==> src/rtl/ps2_pkg.sv <==
// Shared types and constants for the PS/2 keyboard receive path.
// The frame FSM states, the prefix bytes, the error-bit positions and the event width.
package ps2_pkg;

    typedef enum logic [1:0] {
        ST_IDLE   = 2'd0,
        ST_DATA   = 2'd1,
        ST_PARITY = 2'd2,
        ST_STOP   = 2'd3
    } ps2_state_e;

    localparam logic [7:0] PS2_PREFIX_EXT = 8'hE0;
    localparam logic [7:0] PS2_PREFIX_BRK = 8'hF0;

    localparam int unsigned ERR_PARITY  = 0;
    localparam int unsigned ERR_FRAME   = 1;
    localparam int unsigned ERR_TIMEOUT = 2;
    localparam int unsigned ERR_OVF     = 3;

    localparam int unsigned PS2_EVT_W = 10;

    // Odd parity: the data bits plus the parity bit must carry an odd number of ones.
    function automatic logic ps2_parity_ok(input logic [7:0] data, input logic par);
        return ^{data, par};
    endfunction

endpackage

==> src/rtl/ps2_event_fifo.sv <==
// Parameterised synchronous first-word-fall-through FIFO for decoded key events.
// A push into a full FIFO is accepted only when a pop happens in the same cycle.
module ps2_event_fifo #(
    parameter int unsigned WIDTH = 10,
    parameter int unsigned DEPTH = 4
) (
    input  logic                       clk,
    input  logic                       rst_n,
    input  logic                       push,
    input  logic [WIDTH-1:0]           wr_data,
    input  logic                       pop,
    output logic [WIDTH-1:0]           rd_data,
    output logic                       full,
    output logic                       empty,
    output logic [$clog2(DEPTH):0]     level
);
    localparam int unsigned AW = $clog2(DEPTH);

    logic [WIDTH-1:0] mem [DEPTH];
    logic [AW-1:0]    wr_ptr;
    logic [AW-1:0]    rd_ptr;
    logic [AW:0]      count;
    logic             do_push;
    logic             do_pop;

    assign empty   = (count == '0);
    assign full    = (count == (AW+1)'(DEPTH));
    assign do_pop  = pop & ~empty;
    assign do_push = push & (~full | do_pop);
    assign level   = count;
    assign rd_data = empty ? '0 : mem[rd_ptr];

    always_ff @(posedge clk) begin
        if (do_push) begin
            mem[wr_ptr] <= wr_data;
        end
    end

    always_ff @(posedge clk or negedge rst_n) begin
        if (!rst_n) begin
            wr_ptr <= '0;
            rd_ptr <= '0;
            count  <= '0;
        end else begin
            if (do_push) wr_ptr <= wr_ptr + AW'(1);
            if (do_pop)  rd_ptr <= rd_ptr + AW'(1);
            case ({do_push, do_pop})
                2'b10:   count <= count + (AW+1)'(1);
                2'b01:   count <= count - (AW+1)'(1);
                default: count <= count;
            endcase
        end
    end

endmodule

==> src/rtl/ps2_rx_ctrl.sv <==
// PS/2 keyboard receive controller: pin synchroniser, frame FSM with watchdog,
// E0/F0 prefix folding and an event FIFO for the CPU-side bus logic.
module ps2_rx_ctrl
    import ps2_pkg::*;
#(
    parameter int unsigned FIFO_DEPTH     = 4,
    parameter int unsigned TIMEOUT_CYCLES = 20000
) (
    input  logic                          clk,
    input  logic                          rst_n,
    input  logic                          ps2_clk_i,
    input  logic                          ps2_data_i,
    input  logic                          rd_en,
    input  logic                          err_clr,
    output logic                          rd_valid,
    output logic [9:0]                    rd_data,
    output logic [$clog2(FIFO_DEPTH):0]   fifo_level,
    output logic                          busy,
    output logic [3:0]                    err
);
    localparam int unsigned WDW = $clog2(TIMEOUT_CYCLES);

    logic [1:0]       clk_sync;
    logic [1:0]       data_sync;
    logic             clk_prev;
    logic             fe;
    logic             data_q;
    ps2_state_e       state;
    logic [2:0]       bit_cnt;
    logic [7:0]       shift;
    logic             par_bit;
    logic [WDW-1:0]   wd_cnt;
    logic             wd_exp;
    logic             ext_pend;
    logic             brk_pend;
    logic             stop_evt;
    logic             par_fail;
    logic             frame_fail;
    logic             good_byte;
    logic             is_prefix;
    logic             push;
    logic             pop;
    logic             fifo_full;
    logic             fifo_empty;
    logic [3:0]       err_set;

    // Edge and data are registered together so data is sampled in the fe cycle.
    always_ff @(posedge clk or negedge rst_n) begin
        if (!rst_n) begin
            clk_sync  <= '1;
            data_sync <= '1;
            clk_prev  <= 1'b1;
            fe        <= 1'b0;
            data_q    <= 1'b1;
        end else begin
            clk_sync  <= {clk_sync[0], ps2_clk_i};
            data_sync <= {data_sync[0], ps2_data_i};
            clk_prev  <= clk_sync[1];
            fe        <= clk_prev & ~clk_sync[1];
            data_q    <= data_sync[1];
        end
    end

    assign wd_exp     = (state != ST_IDLE) && !fe && (wd_cnt == WDW'(TIMEOUT_CYCLES - 1));
    assign stop_evt   = fe && (state == ST_STOP);
    assign par_fail   = stop_evt && !ps2_parity_ok(shift, par_bit);
    assign frame_fail = stop_evt && ps2_parity_ok(shift, par_bit) && !data_q;
    assign good_byte  = stop_evt && ps2_parity_ok(shift, par_bit) && data_q;
    assign is_prefix  = (shift == PS2_PREFIX_EXT) || (shift == PS2_PREFIX_BRK);
    assign push       = good_byte && !is_prefix;
    assign pop        = rd_en && !fifo_empty;

    always_comb begin
        err_set              = '0;
        err_set[ERR_PARITY]  = par_fail;
        err_set[ERR_FRAME]   = frame_fail;
        err_set[ERR_TIMEOUT] = wd_exp;
        err_set[ERR_OVF]     = push && fifo_full && !pop;
    end

    always_ff @(posedge clk or negedge rst_n) begin
        if (!rst_n) begin
            state   <= ST_IDLE;
            bit_cnt <= '0;
            shift   <= '0;
            par_bit <= 1'b0;
        end else if (wd_exp) begin
            state <= ST_IDLE;
        end else if (fe) begin
            case (state)
                ST_IDLE: begin
                    if (!data_q) begin
                        state   <= ST_DATA;
                        bit_cnt <= '0;
                    end
                end
                ST_DATA: begin
                    shift   <= {data_q, shift[7:1]};
                    bit_cnt <= bit_cnt + 3'd1;
                    if (bit_cnt == 3'd7) state <= ST_PARITY;
                end
                ST_PARITY: begin
                    par_bit <= data_q;
                    state   <= ST_STOP;
                end
                default: state <= ST_IDLE;
            endcase
        end
    end

    always_ff @(posedge clk or negedge rst_n) begin
        if (!rst_n) begin
            wd_cnt <= '0;
        end else if (fe || state == ST_IDLE) begin
            wd_cnt <= '0;
        end else if (!wd_exp) begin
            wd_cnt <= wd_cnt + WDW'(1);
        end
    end

    always_ff @(posedge clk or negedge rst_n) begin
        if (!rst_n) begin
            ext_pend <= 1'b0;
            brk_pend <= 1'b0;
        end else if (par_fail || frame_fail || wd_exp || push) begin
            ext_pend <= 1'b0;
            brk_pend <= 1'b0;
        end else if (good_byte) begin
            if (shift == PS2_PREFIX_EXT) ext_pend <= 1'b1;
            if (shift == PS2_PREFIX_BRK) brk_pend <= 1'b1;
        end
    end

    always_ff @(posedge clk or negedge rst_n) begin
        if (!rst_n) begin
            err <= '0;
        end else begin
            err <= (err & ~{4{err_clr}}) | err_set;
        end
    end

    ps2_event_fifo #(
        .WIDTH (PS2_EVT_W),
        .DEPTH (FIFO_DEPTH)
    ) u_fifo (
        .clk     (clk),
        .rst_n   (rst_n),
        .push    (push),
        .wr_data ({ext_pend, brk_pend, shift}),
        .pop     (pop),
        .rd_data (rd_data),
        .full    (fifo_full),
        .empty   (fifo_empty),
        .level   (fifo_level)
    );

    assign rd_valid = !fifo_empty;
    assign busy     = (state != ST_IDLE);

endmodule

==> config.mk <==
export PLATFORM = asap7
export DESIGN_NAME = ps2_rx_ctrl
export DESIGN_NICKNAME = d
export VERILOG_FILES = /design/src/rtl/ps2_pkg.sv /design/src/rtl/ps2_event_fifo.sv /design/src/rtl/ps2_rx_ctrl.sv
export SDC_FILE = /design/constraint.sdc
export NUM_CORES = 1
export LEC_CHECK = 0
export BUFFER_PORTS_ARGS = -buffer_cell BUFx4_ASAP7_75t_R
export CAP_MARGIN = 20
export CORE_MARGIN = 1.5
export CORE_UTILIZATION = 34
export CORNER = BC
export DETAILED_ROUTE_END_ITERATION = 10
export MAX_ROUTING_LAYER = M5
export PLACE_DENSITY = 0.57
export SLEW_MARGIN = 20
export SYNTH_ARGS = -nofsm -noshare
export SYNTH_HDL_FRONTEND = slang
export SYNTH_HIERARCHICAL = 1
export SYNTH_MINIMUM_KEEP_SIZE = 0
export SYNTH_SLANG_ARGS = --single-unit
==> constraint.sdc <==
# times in ps, capacitances in fF
create_clock -name clk -period 345 [get_ports clk]
set_input_delay 69 -clock clk [delete_from_list [all_inputs] [get_ports clk]]
set_output_delay 69 -clock clk [all_outputs]
set_load 5 [all_outputs]
==> asap7_excerpts/config.mk <==
# From asap7/config.mk (excerpt)
# The design's config.mk overrides what is set with ?=.
export DONT_USE_CELLS          = *x1p*_ASAP7* *xp*_ASAP7*
export DONT_USE_CELLS          += SDF* ICG*
export IO_PLACER_H             ?= M4
export IO_PLACER_V             ?= M5
export MIN_ROUTING_LAYER       ?= M2
export MIN_CLK_ROUTING_LAYER   ?= M4
export MAX_ROUTING_LAYER       ?= M7
==> asap7_excerpts/tech.lef <==
# From asap7/lef/asap7_tech_1x_201209.lef (excerpt)
LAYER M1
  TYPE ROUTING ;
  DIRECTION VERTICAL ;
  PITCH 0.036 ;
  WIDTH 0.018 ;
END M1
LAYER M2
  TYPE ROUTING ;
  DIRECTION HORIZONTAL ;
  WIDTH 0.018 ;
  PITCH 0.045 0.036 ;
END M2
LAYER M3
  TYPE ROUTING ;
  DIRECTION VERTICAL ;
  PITCH 0.036 ;
  WIDTH 0.018 ;
END M3
LAYER M4
  TYPE ROUTING ;
  DIRECTION HORIZONTAL ;
  PITCH 0.048 ;
  WIDTH 0.024 ;
END M4
LAYER M5
  TYPE ROUTING ;
  DIRECTION VERTICAL ;
  PITCH 0.048 ;
  WIDTH 0.024 ;
END M5
LAYER M6
  TYPE ROUTING ;
  DIRECTION HORIZONTAL ;
  PITCH 0.064 ;
  WIDTH 0.032 ;
END M6
LAYER M7
  TYPE ROUTING ;
  DIRECTION VERTICAL ;
  PITCH 0.064 ;
  WIDTH 0.032 ;
  TYPE ROUTING ;
  DIRECTION VERTICAL ;
END M7
# From asap7/lef/asap7sc7p5t_28_R_1x_220121a.lef (excerpt)
SITE asap7sc7p5t
  CLASS CORE ;
  SIZE 0.054 BY 0.270 ;
END asap7sc7p5t
==> asap7_excerpts/setRC.tcl <==
# From asap7/setRC.tcl (excerpt)
# kohm/um and fF/um, for estimates until the routed wires are extracted.
set_layer_rc -layer M2 -resistance 4.62311E-02 -capacitance 1.84542E-01
set_layer_rc -layer M3 -resistance 3.63251E-02 -capacitance 1.53955E-01
set_layer_rc -layer M4 -resistance 2.03083E-02 -capacitance 1.89434E-01
set_layer_rc -layer M5 -resistance 1.93005E-02 -capacitance 1.71593E-01
set_layer_rc -layer M6 -resistance 1.18619E-02 -capacitance 1.76146E-01
set_layer_rc -layer M7 -resistance 1.25311E-02 -capacitance 1.47030E-01
set_wire_rc -signal -resistance 3.23151E-02 -capacitance 1.73323E-01
set_wire_rc -clock -resistance 5.13971E-02 -capacitance 1.44549E-01
==> asap7_excerpts/cells.lib <==
/* Excerpt of the cell library that the flow read, with its values unchanged. It holds, for a
   selection of cell families, the type with the most total area after synthesis of run 1. Some
   cells of the worst setup path after layout of run 1 are included. Delay tables are given for some
   arcs of that path, cut to the rows and columns near its slews and loads. Where several tables fit
   an arc's edges, the slowest sets its delay; tables that set no delay on this path are left out.
   All files have the units and conditions of the first. Everything else is left out. */
/* asap7/lib/NLDM/asap7sc7p5t_AO_RVT_FF_nldm_211120.lib.gz */
library (asap7sc7p5t_AO_RVT_FF_nldm_211120) {
  delay_model : table_lookup;
  capacitive_load_unit (1,ff);
  leakage_power_unit : "1pW";
  time_unit : "1ps";
  voltage_unit : "1V";
  nom_temperature : 0;
  nom_voltage : 0.77;
  operating_conditions (PVT_0P77V_0C) {
    process : 1;
    temperature : 0;
    voltage : 0.77;
  }
  lu_table_template (delay_template_7x7_x1) {
    variable_1 : input_net_transition;
    variable_2 : total_output_net_capacitance;
  }
  cell (AO211x2_ASAP7_75t_R) {
    area : 0.23328;
    pin (Y) {
      direction : output;
      function : "(A1 * A2) + (B) + (C)";
      timing () {
        related_pin : "C";
        timing_sense : positive_unate;
        timing_type : combinational;
        when : "(A1 * !A2 * !B)";
        cell_fall (delay_template_7x7_x1) {
          index_1 ("10, 20, 40");
          index_2 ("11.52, 23.04");
          values ( \
            "31.3648, 44.9511", \
            "33.9786, 47.6125", \
            "38.1883, 51.88" \
          );
        }
      }
    }
    pin (A1) {
      direction : input;
      capacitance : 0.99904;
    }
    pin (A2) {
      direction : input;
      capacitance : 0.946684;
    }
    pin (B) {
      direction : input;
      capacitance : 0.903784;
    }
    pin (C) {
      direction : input;
      capacitance : 0.944065;
    }
  }
}
/* asap7/lib/NLDM/asap7sc7p5t_INVBUF_RVT_FF_nldm_220122.lib.gz */
library (asap7sc7p5t_INVBUF_RVT_FF_nldm_211120) {
  lu_table_template (delay_template_7x7_x1) {
    variable_1 : input_net_transition;
    variable_2 : total_output_net_capacitance;
  }
  cell (INVx1_ASAP7_75t_R) {
    area : 0.04374;
    leakage_power () {
      value : 32.6162;
    }
    pin (Y) {
      direction : output;
      function : "!A";
      timing () {
        related_pin : "A";
        timing_sense : negative_unate;
        timing_type : combinational;
        cell_fall (delay_template_7x7_x1) {
          index_1 ("20, 40");
          index_2 ("2.88, 5.76");
          values ( \
            "14.3589, 21.2492", \
            "18.6943, 27.2499" \
          );
        }
      }
    }
    pin (A) {
      direction : input;
      capacitance : 0.683716;
    }
  }
}
/* asap7/lib/NLDM/asap7sc7p5t_OA_RVT_FF_nldm_211120.lib.gz */
library (asap7sc7p5t_OA_RVT_FF_nldm_211120) {
  lu_table_template (delay_template_7x7_x1) {
    variable_1 : input_net_transition;
    variable_2 : total_output_net_capacitance;
  }
  cell (OA21x2_ASAP7_75t_R) {
    area : 0.10206;
    leakage_power () {
      value : 118.393;
    }
    pin (Y) {
      direction : output;
      function : "(A1 * B) + (A2 * B)";
      timing () {
        related_pin : "B";
        timing_sense : positive_unate;
        timing_type : combinational;
        when : "(A1 * !A2)";
        cell_rise (delay_template_7x7_x1) {
          index_1 ("5, 10, 20");
          index_2 ("1.44, 2.88");
          values ( \
            "16.2206, 18.7715", \
            "17.1387, 19.688", \
            "18.9316, 21.4773" \
          );
        }
      }
    }
    pin (A1) {
      direction : input;
      capacitance : 0.618357;
    }
    pin (A2) {
      direction : input;
      capacitance : 0.64849;
    }
    pin (B) {
      direction : input;
      capacitance : 0.636321;
    }
  }
}
/* asap7/lib/NLDM/asap7sc7p5t_SIMPLE_RVT_FF_nldm_211120.lib.gz */
library (asap7sc7p5t_SIMPLE_RVT_FF_nldm_250407) {
  lu_table_template (delay_template_7x7) {
    variable_1 : input_net_transition;
    variable_2 : total_output_net_capacitance;
  }
  cell (NAND2x1_ASAP7_75t_R) {
    area : 0.08748;
    cell_leakage_power : 73.0228;
    leakage_power () {
      value : 73.0228;
    }
    pin (Y) {
      direction : output;
      function : "(!A) + (!B)";
    }
    pin (A) {
      direction : input;
      capacitance : 1.07898;
    }
    pin (B) {
      direction : input;
      capacitance : 1.08055;
    }
  }
  cell (XNOR2x2_ASAP7_75t_R) {
    area : 0.16038;
    pin (Y) {
      direction : output;
      function : "(A * B) + (!A * !B)";
      timing () {
        related_pin : "B";
        timing_sense : non_unate;
        timing_type : combinational;
        cell_rise (delay_template_7x7) {
          index_1 ("5, 10");
          index_2 ("1.44, 2.88");
          values ( \
            "20.2804, 22.5535", \
            "21.748, 24.0141" \
          );
        }
      }
    }
    pin (A) {
      direction : input;
      capacitance : 1.08224;
    }
    pin (B) {
      direction : input;
      capacitance : 1.01434;
    }
  }
}
/* asap7/lib/NLDM/asap7sc7p5t_SEQ_RVT_FF_nldm_220123.lib */
library (asap7sc7p5t_SEQ_RVT_FF_nldm_220123) {
  lu_table_template (delay_template_7x7) {
    variable_1 : input_net_transition;
    variable_2 : total_output_net_capacitance;
  }
  cell (DFFASRHQNx1_ASAP7_75t_R) {
    area : 0.37908;
    leakage_power () {
      value : 190.671;
    }
    pin (QN) {
      direction : output;
      function : "IQN";
      timing () {
        related_pin : "CLK";
        timing_sense : non_unate;
        timing_type : rising_edge;
        cell_rise (delay_template_7x7) {
          index_1 ("5, 10, 20");
          index_2 ("1.44, 2.88");
          values ( \
            "40.4758, 46.3054", \
            "42.001, 47.8334", \
            "44.7092, 50.5411" \
          );
        }
      }
    }
    pin (CLK) {
      direction : input;
      capacitance : 0.503152;
    }
    pin (D) {
      direction : input;
      capacitance : 0.623429;
    }
    pin (RESETN) {
      direction : input;
      capacitance : 0.802909;
    }
    pin (SETN) {
      direction : input;
      capacitance : 1.16446;
    }
    ff (IQN,IQNN) {
      clear : "!SETN";
      clocked_on : "CLK";
      next_state : "!D";
      preset : "!RESETN";
    }
  }
}
# Yosys cells after proc, flatten, opt, wreduce, memory -nomap -nowiden
# Memories as Yosys holds them, arrays and structs flattened.
# Cells that the tools add are included.
[totals]
n_memories = 1
elab_cells = 105
reg_bits = 49
ram_bits = 40
output_inout_bits = 19
in_bits = 6
[mem_list]
columns = ["memory", "words", "word_bits", "read_ports", "rd_ports_with_merged_regs", "write_ports", "line", "rtl"]
rows = [
  ["u_fifo.mem", 4, 10, 1, 0, 1, "ps2_event_fifo.sv:19", "logic [WIDTH-1:0] mem [DEPTH];"],
]
[classes]
add_sub_neg = 6
mux = 19
n_bitwise = 11
eq_ne = 14
n_reduce_logical = 38
[op_table]
columns = ["op", "count"]
rows = [
  ["15-bit 2-to-1 mux", 2],
  ["8-bit == test (second input constant)", 2],
  ["15-bit by 1-bit adder with 15-bit output (second input constant)", 1],
  ["15-bit == test (second input constant)", 1],
  ["2-bit nonzero test", 7],
  ["3-bit case mux with 2 select lines", 2],
  ["1-bit logical AND", 11],
  ["10-bit 2-to-1 mux", 1],
  ["3-bit AND reduction", 3],
  ["9-bit parity", 1],
  ["1-bit 2-to-1 mux", 8],
  ["2-bit 2-to-1 mux", 4],
  ["3-bit by 1-bit adder with 3-bit output (second input constant)", 2],
  ["2-bit == test (second input constant)", 3],
  ["3-bit == test (second input constant)", 2],
  ["1-bit logical NOT", 6],
  ["3-bit != test (second input constant)", 2],
  ["2-bit case mux with 3 select lines", 1],
  ["1-bit logical OR", 5],
  ["2-bit by 1-bit adder with 2-bit output (second input constant)", 2],
  ["4-bit AND", 1],
  ["2-bit by 1-bit == test with 1-bit output (second input constant)", 2],
  ["1-bit inverter", 4],
  ["4-bit inverter", 1],
  ["11 further kinds", 14],
]

# Logic depth before layout (Yosys ltp)
# Gate-level depths: netlist of run 1.
[logic_depth]
depth_word = 9
depth_mapped = 13
depth_no_buf = 10

# By module
# Netlist of run 1, hierarchy kept.
[modules_own_cells]
columns = ["mod", "area_per_inst_um2", "cells_each", "n_inst", "seq_area_each_um2"]
rows = [
  ["ps2_event_fifo", 33.578, 257, 1, 14.318],
  ["ps2_rx_ctrl", 29.641, 193, 1, 15.921],
]

# Worst setup path before layout of run 1
# Ideal clock, no wire load.
[synth_timing]
kind = "register to register"
from = "register shift[5]"
to = "memory u_fifo.mem[1][4]"
synth_period_minus_slack_ps = 288.4
t_required_ps = 329.8
setup_ps = 15.2
arrival_ps = 273.2
path_slack_ps = 56.6
path_buffers = 2
stages_incl_launch_ff = 12
path_cell_list = "DFFASRHQNx1 -> XNOR2x2 -> XNOR2x2 -> XNOR2x2 -> XNOR2x2 -> AND4x2 -> BUFx3 -> INVx1 -> AOI211x1 -> BUFx6f -> AND3x1 -> AO21x1"
[synth_between]
elab_chain_cells = 7
elab_cells_between_ends = 11
cone_classes = "2 x eq/ne; 2 x mux; 1 x bitwise; 6 x reduce/logical"
[synth_lines]
columns = ["element", "line", "rtl"]
rows = [
  ["start: declaration", "ps2_rx_ctrl.sv:30", "logic [7:0] shift;"],
  ["start signal: assignment", "ps2_rx_ctrl.sv:98", "shift <= {data_q, shift[7:1]};"],
  ["8-bit == test or 9-bit parity (tied branches)", "ps2_rx_ctrl.sv:69, ps2_pkg.sv:24", ""],
  ["1-bit logical OR or 1-bit logical AND (tied branches)", "ps2_rx_ctrl.sv:69, ps2_rx_ctrl.sv:68", ""],
  ["1-bit logical NOT or 1-bit logical AND (tied branches)", "ps2_rx_ctrl.sv:70, ps2_rx_ctrl.sv:68", ""],
  ["1-bit logical AND (*)", "ps2_rx_ctrl.sv:70", "assign push = good_byte && !is_prefix;"],
  ["via push", "ps2_rx_ctrl.sv:41", "logic push;"],
  ["1-bit AND (*)", "ps2_event_fifo.sv:29", "assign do_push = push & (~full | do_pop);"],
  ["1-bit 2-to-1 mux (*)", "ps2_event_fifo.sv:34", "if (do_push) begin"],
  ["1-bit 2-to-1 mux (not written as such) (*)", "ps2_event_fifo.sv:35", "mem[wr_ptr] <= wr_data;"],
  ["end: declaration", "ps2_event_fifo.sv:19", ""],
]
# Mark *: on every way through the listed nets, which the timed path passes. The rest lies on a longest branch.

# Worst setup path in the final report of run 1
[layout_timing]
from = "register shift[5]"
to = "memory u_fifo.mem[3][3]"
# The elaborated chain is that of the path after synthesis.

# The excerpt's cells in the synthesized netlist of run 1
[synth_cell_usage]
columns = ["cell_type", "count", "area_um2"]
rows = [
  ["DFFASRHQNx1", 49, 18.575],
  ["NAND2x1", 67, 5.861],
  ["OA21x2", 57, 5.817],
  ["INVx1", 56, 2.449],
  ["XNOR2x2", 11, 1.764],
  ["AO211x2", 2, 0.467],
  ["other types (32)", 208, 28.285],
  ["total", 450, 63.219],
]

# Cell delays on the worst setup path of the routed design of run 1
# Loads are pin plus wire capacitance. Wire resistance can move a delay away from a plain table lookup.
[layout_path_start]
kind = "register to register"
launch_clock_arrival_ps = 48.2
[layout_path_arcs]
columns = ["cell_type", "arc", "edge_in_out", "wire_delay_in_ps", "input_slew_ps", "fanout", "output_load_fF", "cell_delay_ps", "t_out_ps"]
rows = [
  ["DFFASRHQNx1", "CLK -> QN", "rise -> rise", 0.0, 18.7, 3, 2.55, 48.8, 97.0],
  ["XNOR2x2", "A -> Y", "rise -> fall", 0.1, 25.6, 1, 1.11, 28.5, 125.6],
  ["XNOR2x2", "B -> Y", "fall -> rise", 0.1, 7.8, 1, 1.19, 20.7, 146.4],
  ["XNOR2x2", "B -> Y", "rise -> fall", 0.1, 8.1, 1, 1.25, 24.9, 171.4],
  ["XNOR2x2", "A -> Y", "fall -> rise", 0.1, 8.0, 4, 3.51, 24.4, 196.0],
  ["AND4x2", "B -> Y", "rise -> rise", 0.4, 15.2, 8, 8.02, 38.4, 234.8],
  ["INVx1", "A -> Y", "rise -> fall", 1.6, 34.0, 6, 5.27, 23.9, 260.2],
  ["AO211x2", "C -> Y", "fall -> fall", 0.4, 33.5, 20, 19.93, 44.0, 304.6],
  ["NAND2x1", "B -> Y", "fall -> rise", 5.8, 61.0, 1, 0.75, 16.1, 326.5],
  ["OA21x2", "B -> Y", "rise -> rise", 0.1, 17.5, 1, 0.76, 17.3, 343.8],
]
[layout_capture]
arrival_ps = 343.9
t_required_ps = 385.9
path_slack_ps = 42.0

==> reports/metrics.csv, run 1 <==
metric,value,unit
synth_compound_area_share,20.7,%
seq_area_frac_synth,47.8,%
ant_nets,0,
critical_path_arrival,344,ps
required,386,ps
p_per_area,20900,nW/um2
worst_pin_slew,103,ps
drive_above_1_share,31.8,%
synth_xor_xnor_area_share,4.34,%
ys_warn_count,33,
synthCells,450,
path_class,reg2reg,
clockRootBuffer,BUFx4,
fp-row-count,50,
start_util,34.4,%
setup_ws,42.0,ps
grt_pass1_vias,3569,
core,184,um2
ctsHoldBuffers,0,
reg2reg_depth,9,
dp_hpwl,766,um
die_w,16.6,um
grt_pass1_wl,1780,um
critical_path_peak_fanout,20,
endpoint_kind,register,
timing.rr.start,shift[5],
syn_to_final_growth,13.1,%
async_flop_share,55.1,%
hold_violations,0,
place_ws,42.6,ps
post-cts-setup-buffer-count,0,
dr.pass1.iters,2,
rsz0062_at_grt,false,
synth_cell_types,38,
slew_violations,0,
syn-cell-area,63.2,um2
min_period,303,ps
post-route-drc-count,0,
yosysTopAreaCellShare,29.4,%
die_h,16.6,um
numPortBuffers,24,
synthMostInstantiatedCell,NAND2x1,
hp-start,ps2_clk_i,
max_freq,3.30,GHz
outcome,finished clean,
synth.top_cells.by_count,"NAND2x1 (67), OA21x2 (57), INVx1 (56), DFFASRHQNx1 (49), DFFHQNx1 (40)",
globalplace.congestion,0.583,
hold_path_depth,1,
hold-path-endpoint,clk_sync[0],
grt-ovfl-total,0,
synth_comb_area_leader,compound AO/OA/AOI/OAI gates,
slew_headroom,67.7,%
io_pins,25,
fin_setup_tns,0,ps
r2r_slack,42,ps
vias_per_cell,6.37,
ctsResizeCount,0,
routed_wirelength,1090,um
yosys.area_share.simple,20.1,%
finalSetupViolCount,0,
wl_per_cell,1.76,um
reg2reg_to,u_fifo/mem[3][3],
ir_worst_vdd,4.11,mV
drv_cap,0,
dr.first_iter.drc_count,132,
clk_pin_slew_worst_paths,20,ps
vias,3944,
syn_avg_cell_area,0.140,um2
clockBufferDepth,2,
insertedDiodeCount,0,
die_area,277,um2
ys.flop_type,DFFASRHQNx1,
setup.worst_path.start_class,register,
cts_buffers,9,
synth.area.top_cells,"DFFASRHQNx1 (29%), DFFHQNx1 (18%), NAND2x1 (9.3%), OA21x2 (9.2%), OA211x2 (4.2%)",
yosysTopAreaCell,DFFASRHQNx1,
fin_total_pwr,1.49,mW
timing.final.crit_share,87.8,%
htree_levels,3,
fin_skew,3.86,ps
ys_ff_latch,89,
p_leak,39.9,nW
clock_latency,49,ps
track_usage,6.37,%
cts_tree,built,
synthAdderAreaFrac,0,%
cts.sinks,89,
nNetsFinal,520,
hp-class,in2reg,
grt_max_degree,50,
cell type report:
cell class              count  area, um2
well taps                 100       2.92
flip-flops and latches     89       30.2
clock buffers              13       2.06
fillers                   874        112
repair buffers             30       2.97
inverters                  56       2.45
clock inverters             3      0.190
multi-input cells         279       28.5
tie cells                  49       2.14
registers in the layout, indices dropped and copies added, names as in the netlist:
signal	count
fe	1
clk_prev	1
state	2
data_sync	2
u_fifo/mem	40
u_fifo/rd_ptr	2
err	4
ext_pend	1
wd_cnt	15
u_fifo/level	3
data_q	1
brk_pend	1
clk_sync	2
par_bit	1
shift	8
u_fifo/wr_ptr	2
bit_cnt	3
cells by family (layout without fill, tap and decap cells):
| kind of cell | count (synthesis) | after routing |
|---|---|---|
| DFF | 89 | 89 |
| xor gates and xnor gates | 17 | 17 |
| buffers and inverters | 80 | 102 |
| other | 2 | 49 |
| and+or+nand+nor | 139 | 139 |
| AOI/OAI and AO/OA | 123 | 123 |
stage by stage:
stage	util [%]	hold slack [ps]	cell area [um2]	cells
floorplan	-	30.8	65.3	497
global placement	37.7	31.0	69.3	603
detailed placement	37.7	31.4	69.3	603
CTS	38.9	19.4	71.5	619
global route	38.9	16.9	71.5	619
finish	38.9	21.5	71.5	619
placed cells by master (no fill, tap or decap), types with 3 or more instances in the layout:
cell / Yosys / routed
AND2x2: 6 / 6
AND3x1: 25 / 25
AO21x1: 26 / 26
AO32x1: 3 / 3
BUFx12: 0 / 3
BUFx3: 3 / 6
BUFx4: 0 / 33
DFFASRHQNx1: 49 / 49
DFFHQNx1: 40 / 40
INVx1: 56 / 57
NAND2x1: 67 / 67
NOR2x1: 8 / 8
OA211x2: 23 / 23
OA21x2: 57 / 57
OAI21x1: 8 / 8
OR2x2: 6 / 6
OR3x1: 9 / 9
OR3x2: 3 / 3
TIEHIx1: 2 / 49
XNOR2x2: 11 / 11
XOR2x2: 5 / 5
metal layers:
layer / global-route usage (%) / vias up / wire, um
M1: - / 1566 / -
M2: 12.2 / 2222 / 503
M3: 8.79 / 140 / 502
M4: 2.12 / 16 / 70
M5: 0.909 / 0 / 13
M6: - / 0 / 0
M7: - / - / 0
power breakdown:
part	internal, mW	total, mW	switching (mW)	leakage (nW)
combinational	0.326	0.632	0.306	26.1
sequential	0.476	0.566	0.0898	11.9
clock	0.163	0.296	0.133	1.94
critical path, cell delays in order, from the launching register on:
cell	delay (ps)
DFFASRHQNx1	49
XNOR2x2	29
XNOR2x2	21
XNOR2x2	25
XNOR2x2	24
AND4x2	38
INVx1	24
AO211x2	44
NAND2x1	16
OA21x2	17
how the worst max path moves through the flow:
stage	slack, ps	end	startpoint	cells past startpoint
2_1_floorplan	57	u_fifo/mem[1][4]	shift[5]	11
3_3_place_gp	47	u_fifo/mem[1][6]	shift[5]	10
3_5_place_dp	43	u_fifo/mem[1][3]	shift[5]	10
4_1_cts	41	rd_data[6]	u_fifo/rd_ptr[1]	4
5_1_grt	32	u_fifo/mem[3][0]	shift[5]	9
6_report	42	u_fifo/mem[3][3]	shift[5]	9
(Power assumes the default switching activity.)
==> run 2, diff against run 1 <==
--- a/config.mk
+++ b/config.mk
@@ -10,6 +10,7 @@
 export CORE_MARGIN = 1.5
 export CORE_UTILIZATION = 34
 export CORNER = BC
+export CTS_BUF_LIST = BUFx8_ASAP7_75t_R
 export DETAILED_ROUTE_END_ITERATION = 10
 export MAX_ROUTING_LAYER = M5
 export PLACE_DENSITY = 0.57
==> run 2 against run 1 <==
Compared with the run above: sequential power about the same; sequential share of layout area is 0.12 points higher; total power fell by 1.9%; register-to-register slack hardly changed; critical path type unchanged; critical endpoint is now u_fifo/mem[1][2].
==> reports/metrics.csv, run 2 (same netlist as run 1, synthesis figures left out) <==
metric,value,unit,change
p_int,0.931,mW,-3.5%
pwr-share-clk,18.1,%,-1.7 points
clock_latency,42,ps,-7 ps
hp-start,ps2_data_i,,
reg2reg_depth,10,,+1
m2_usage,12.2,%,+0.038 points
dp.cells,603,,unchanged
clockRootBuffer,BUFx8,,
p_leak,39.7,nW,-0.69%
grt_pass1_vias,3566,,-0.084%
routed_wirelength,1090,um,+0.18%
slew_violations,0,,unchanged
post_dp_cell_area,69.3,um2,unchanged
swShare,36.5,%,+1.0 points
vias_per_cell,6.27,,-1.5%
post-route-drc-count,0,,unchanged
comb_power_share,43.1,%,+0.8 points
fp-row-count,50,,unchanged
io_pins,25,,unchanged
p_per_area,20500,nW/um2,-1.7%
timing.final.crit_share,87.4,%,-0.37 points
grt_use_m3,8.79,%,unchanged
insertedDiodeCount,0,,unchanged
post-cts-setup-buffer-count,0,,unchanged
largestRegisters,"u_fifo/mem (40), wd_cnt (15), shift (8)",,
ctsResizeCount,0,,unchanged
largest_register_ffs,40,,unchanged
regMostFlops,u_fifo/mem,,
timing.rr.start,shift[5],,
hold_violations,0,,unchanged
grt_max_degree,50,,unchanged
hold-path-endpoint,data_sync[0],,
hp-class,in2reg,,
hold_path_depth,1,,unchanged
nNetsFinal,520,,unchanged
fin_area,71.3,um2,-0.29%
final_util,38.8,%,-0.11 points
ctsHoldBuffers,0,,unchanged
dr.first_iter.drc_count,136,,+3.0%
clk_pin_slew_worst_paths,14,ps,-6 ps
wl_per_cell,1.76,um,+0.18%
worst_pin_slew,103,ps,-0.0826 ps
top_usage_layer,M2,,
ir_worst_vdd,4.40,mV,+7.1%
m3_length,505,um,+0.60%
cts_tree,built,,
slew_headroom,67.8,%,about the same
max_freq,3.31,GHz,+0.43%
layout_commonest_cell,NAND2x1,,
critical_path_peak_fanout,12,,-40%
dr.pass1.iters,3,,+1
required,383,ps,-3 ps
reg2reg_to,u_fifo/mem[1][2],,
grt_use_m4,1.74,%,-0.38 points
htree_levels,3,,unchanged
fin_total_pwr,1.47,mW,-1.9%
die_h,16.6,um,unchanged
critical_path_arrival,340,ps,-4 ps
outcome,finished clean,,
grt_pass1_wl,1780,um,about the same
min_period,302,ps,-1.29 ps
setup.worst_path.start_class,register,,
drive_above_1_share,31.8,%,unchanged
path_class,reg2reg,,
syn_to_final_growth,12.8,%,
layout_common_cells,"NAND2x1 (67), INVx1 (57), OA21x2 (57)",,
wl_m2,503,um,unchanged
wl_m4,64,um,-8.6%
cts_buffers,9,,unchanged
grt-ovfl-total,0,,unchanged
vias,3883,,-1.5%
die_area,277,um2,unchanged
core,184,um2,unchanged
start_util,34.4,%,unchanged
finalSetupViolCount,0,,unchanged
endpoint_kind,register,,
globalplace.congestion,0.583,,unchanged
numPortBuffers,24,,unchanged
r2r_slack,43,ps,about the same
seq_power_share,38.8,%,+0.9 points
ant_nets,0,,unchanged
clockBufferDepth,2,,unchanged
switchingPower,0.534,mW,+0.87%
dp_hpwl,766,um,unchanged
track_usage,6.37,%,unchanged
drv_cap,0,,unchanged
fin_cells,619,,unchanged
cts.sinks,89,,unchanged
rsz0062_at_grt,false,,
fin_setup_tns,0,ps,unchanged
die_w,16.6,um,unchanged
fin_skew,2.89,ps,-0.976 ps
-- run 2: changes by cell type in the layout (fill, tap and decap cells not counted) --
cell / change
INVx2: +2
BUFx4: -9
BUFx8: +9
BUFx12: -3
INVx3: +1
INVx4: +1
BUFx24: -1
-- run 2: routing by layer --
layer	vias up	part of all wire (%)
M7	-	0
M6	0	0
M5	0	1.7
M4	19	5.9
M3	130	46
M2	2169	46
M1	1565	-
-- run 2: critical path, stage by stage, from the launching register on --
cell         delay (ps)
DFFASRHQNx1          47
XNOR2x2              29
XNOR2x2              21
XNOR2x2              25
XNOR2x2              24
AND4x2               38
INVx1                24
AOI211x1             15
BUFx3                23
NAND2x1              25
AO21x1               23
-- run 2: layout make-up --
cell class	instances	area, um2
flip-flops and latches	89	30.2
multi-input cells	279	28.5
clock buffers	9	1.57
inverters	56	2.45
tie cells	49	2.14
clock inverters	7	0.467
repair buffers	30	2.97
well taps	100	2.92
fillers	876	112
-- run 2: per-stage QoR --
| stage | setup WS [ps] | hold WS [ps] |
|---|---|---|
| final | 43.3 | 29.6 |
| after global routing | 33.1 | 27.9 |
| after CTS | 44.2 | 27.9 |
| after detailed placement | 42.6 | 31.4 |
| after global placement | 47.3 | 31.0 |
| after floorplan | 56.6 | 30.8 |
-- run 2: worst max path at each step --
stage	from	endpoint	slack, ps	cells past startpoint
2_1_floorplan	shift[5]	u_fifo/mem[1][4]	57	11
3_3_place_gp	shift[5]	u_fifo/mem[1][6]	47	10
3_5_place_dp	shift[5]	u_fifo/mem[1][3]	43	10
4_1_cts	shift[5]	u_fifo/mem[1][3]	44	10
5_1_grt	shift[5]	u_fifo/mem[3][0]	33	9
6_report	shift[5]	u_fifo/mem[1][2]	43	10
-- run 2: power groups by stage --
stage	clock, mW	sequential, mW	combinational [mW]
6_report	0.265	0.569	0.632
2_1_floorplan	0	0.554	0.573
5_1_grt	0.282	0.576	0.662
3_5_place_dp	0	0.580	0.631
4_1_cts	0.272	0.570	0.634
3_3_place_gp	0	0.579	0.629
==> run 3, diff against run 2 <==
--- a/config.mk
+++ b/config.mk
@@ -5,6 +5,7 @@
 export SDC_FILE = /design/constraint.sdc
 export NUM_CORES = 1
 export LEC_CHECK = 0
+export ABC_AREA = 1
 export BUFFER_PORTS_ARGS = -buffer_cell BUFx4_ASAP7_75t_R
 export CAP_MARGIN = 20
 export CORE_MARGIN = 1.5
==> constraint.sdc (replaced) <==
# times in ps, capacitances in fF
create_clock -name clk -period 345 [get_ports clk]
set_input_delay 17.25 -clock clk [delete_from_list [all_inputs] [get_ports clk]]
set_output_delay 17.25 -clock clk [all_outputs]
set_load 5 [all_outputs]
==> run 3 against run 2 <==
Compared with the run above: global-route usage is 0.070 points lower; sequential share of layout area is 1.8 points lower; first-iteration DRC count is 73% lower; flip-flop and latch count stayed put; critical path depth is 2 higher; largest power group unchanged.
==> reports/metrics.csv, run 3 <==
metric,value,unit,change
startpoint,shift[0],,
clock_latency,42,ps,about the same
cts_tree,built,,
p_int,1.18,mW,+26%
yosysTopAreaCell,DFFASRHQNx1,,
vias_per_cell,6.13,,-2.3%
syn_avg_cell_area,0.141,um2,+0.31%
layout_common_cells,"AO21x1 (64), NAND2x1 (61), INVx1 (54)",,
clk_pin_slew_worst_paths,14,ps,about the same
timing.final.crit_share,89.9,%,+2.5 points
grt_pass1_wl,1810,um,+1.5%
seq_area_frac_synth,46.0,%,-1.8 points
rsz0062_at_grt,false,,
p_per_area,26000,nW/um2,+27%
synth.top_cells.by_count,"AO21x1 (64), NAND2x1 (61), INVx1 (52), DFFASRHQNx1 (49), OA21x2 (45)",,
wl_per_cell,1.65,um,-6.3%
critical_path_arrival,344,ps,+4 ps
slew_violations,0,,unchanged
largest_register_ffs,40,,unchanged
n_fill_cell,897,,+2.4%
die_w,16.9,um,+1.6%
globalplace.congestion,0.567,,-2.8%
swShare,39.3,%,+2.9 points
ys_warn_count,33,,unchanged
synthMostInstantiatedCell,AO21x1,,
track_usage,6.30,%,-0.070 points
fin_skew,2.67,ps,-0.218 ps
ant_nets,0,,unchanged
yosysTopAreaCellShare,28.3,%,-1.1 points
grt-ovfl-total,0,,unchanged
vias,3978,,+2.4%
worst_pin_slew,115,ps,+11.7 ps
clockBufferDepth,2,,unchanged
finalSetupViolCount,0,,unchanged
fin_setup_tns,0,ps,unchanged
post-route-drc-count,0,,unchanged
numPortBuffers,24,,unchanged
grt_pass1_vias,3776,,+5.9%
largestRegisters,"u_fifo/mem (40), wd_cnt (15), shift (8)",,
io_pins,25,,unchanged
grt_max_degree,50,,unchanged
nNetsFinal,548,,+5.4%
critical_path_peak_fanout,21,,+9
insertedDiodeCount,0,,unchanged
fin_total_pwr,1.94,mW,+32%
min_period,310,ps,+8.45 ps
drive_above_1_share,26.7,%,-5.1 points
setup.worst_path.start_class,register,,
dp_hpwl,761,um,-0.65%
htree_levels,3,,unchanged
dr.pass1.iters,2,,-1
syn_to_final_growth,13.4,%,
switchingPower,0.763,mW,+43%
clockRootBuffer,BUFx8,,
required,379,ps,-4 ps
max_freq,3.22,GHz,-2.7%
drv_cap,0,,unchanged
endpoint_kind,register,,
core,191,um2,+4.0%
synth_cell_types,34,,-11%
hp-class,in2async,,
pwr-share-clk,14.6,%,-3.5 points
start_util,34.4,%,-0.050 points
slew_headroom,64.1,%,-3.7 points
synth.area.top_cells,"DFFASRHQNx1 (28%), DFFHQNx1 (18%), AO21x1 (8.5%), NAND2x1 (8.1%), OA21x2 (7.0%)",,
layout_commonest_cell,AO21x1,,
p_leak,39.9,nW,+0.63%
ir_worst_vdd,4.72,mV,+7.4%
dr.first_iter.drc_count,37,,-73%
seq_power_share,34.4,%,-4.4 points
cts.sinks,89,,unchanged
die_h,16.9,um,+1.6%
holdWs,1.82,ps,-27.7 ps
routed_wirelength,1070,um,-1.7%
die_area,286,um2,+3.2%
syn-cell-area,65.7,um2,+3.9%
ys_ff_latch,89,,unchanged
fp-row-count,51,,+2.0%
timing.rr.start,shift[0],,
regMostFlops,u_fifo/mem,,
hold_violations,0,,unchanged
comb_power_share,51.0,%,+7.9 points
async_flop_share,55.1,%,unchanged
cts_buffers,9,,unchanged
path_class,reg2reg,,
synthCells,466,,+3.6%
ys.flop_type,DFFASRHQNx1,,
outcome,finished clean,,
## run 3: per-layer routing
metal | global-route usage (%) | up-vias | routed length [um]
M7 | - | - | 0
M6 | - | 0 | 0
M5 | 1.28 | 0 | 21
M4 | 1.61 | 23 | 60
M3 | 9.51 | 146 | 520
M2 | 11.2 | 2202 | 471
M1 | - | 1607 | -
## run 3: worst paths after layout
check	endpoint	slack (ps)	cells past startpoint
worst max register to register	u_fifo/mem[1][2]	35	12
min in group clk	err[3]	2	3
worst max-delay path	u_fifo/mem[1][2]	35	12
worst min-delay path	wd_cnt[8]	2	2
max in group asynchronous	data_q	298	2
worst min register to register	data_q	31	1
## run 3: logic make-up after synthesis
kind of cell	after synthesis	share of synthesized area, %
AO/OA/AOI/OAI	140	21.2
XOR/XNOR	18	4.44
buffers and inverters	74	6.66
flip-flops	89	46.0
other	2	0.133
AND/OR/NAND/NOR	143	21.6
## run 3: repair_timing
item / 4_1_cts / 5_1_grt
setup buffers: 0 / 0
gates resized for setup: 0 / 0
endpoints found under the hold margin: 46 / 1
hold buffers: 7 / 1
## run 3: metrics by stage
step	setup WS [ps]	area (um2)	utilization, %	instances
after floorplan	51.8	67.7	-	513
after global placement	39.0	71.7	37.5	625
after detailed placement	33.8	71.7	37.5	625
after CTS	37.0	74.4	38.9	648
after global routing	20.3	74.5	39.0	649
final	34.9	74.5	39.0	649
## run 3: power groups by stage
stage	Clock [mW]	Sequential [mW]	Combinational, mW
after floorplan	0	0.656	0.853
after global placement	0	0.679	0.989
after detailed placement	0	0.679	0.994
after CTS	0.289	0.669	0.998
after global routing	0.301	0.678	1.04
final	0.283	0.668	0.989
## run 3: final cells by class
cell class	instances	area [um2]	area share, %
Tie cell	49	2.14	2.88
Tap cell	102	2.97	3.99
Timing Repair Buffer	38	3.56	4.78
Inverter	54	2.41	3.23
Clock inverter	6	0.452	0.607
Sequential cell	89	30.2	40.6
Clock buffer	10	1.75	2.35
Multi-Input combinational cell	301	31.0	41.6
## run 3: worst max-delay path, stage by stage, from the launching register on
cell,delay (ps)
DFFASRHQNx1,61
XOR2x1,31
NAND2x2,12
AOI21x1,15
NOR3x1,17
NOR2x2,13
NAND2x2,9
NOR2x2,13
INVx1,14
AOI21x1,34
NAND2x2,39
NAND2x1,17
OA21x2,18
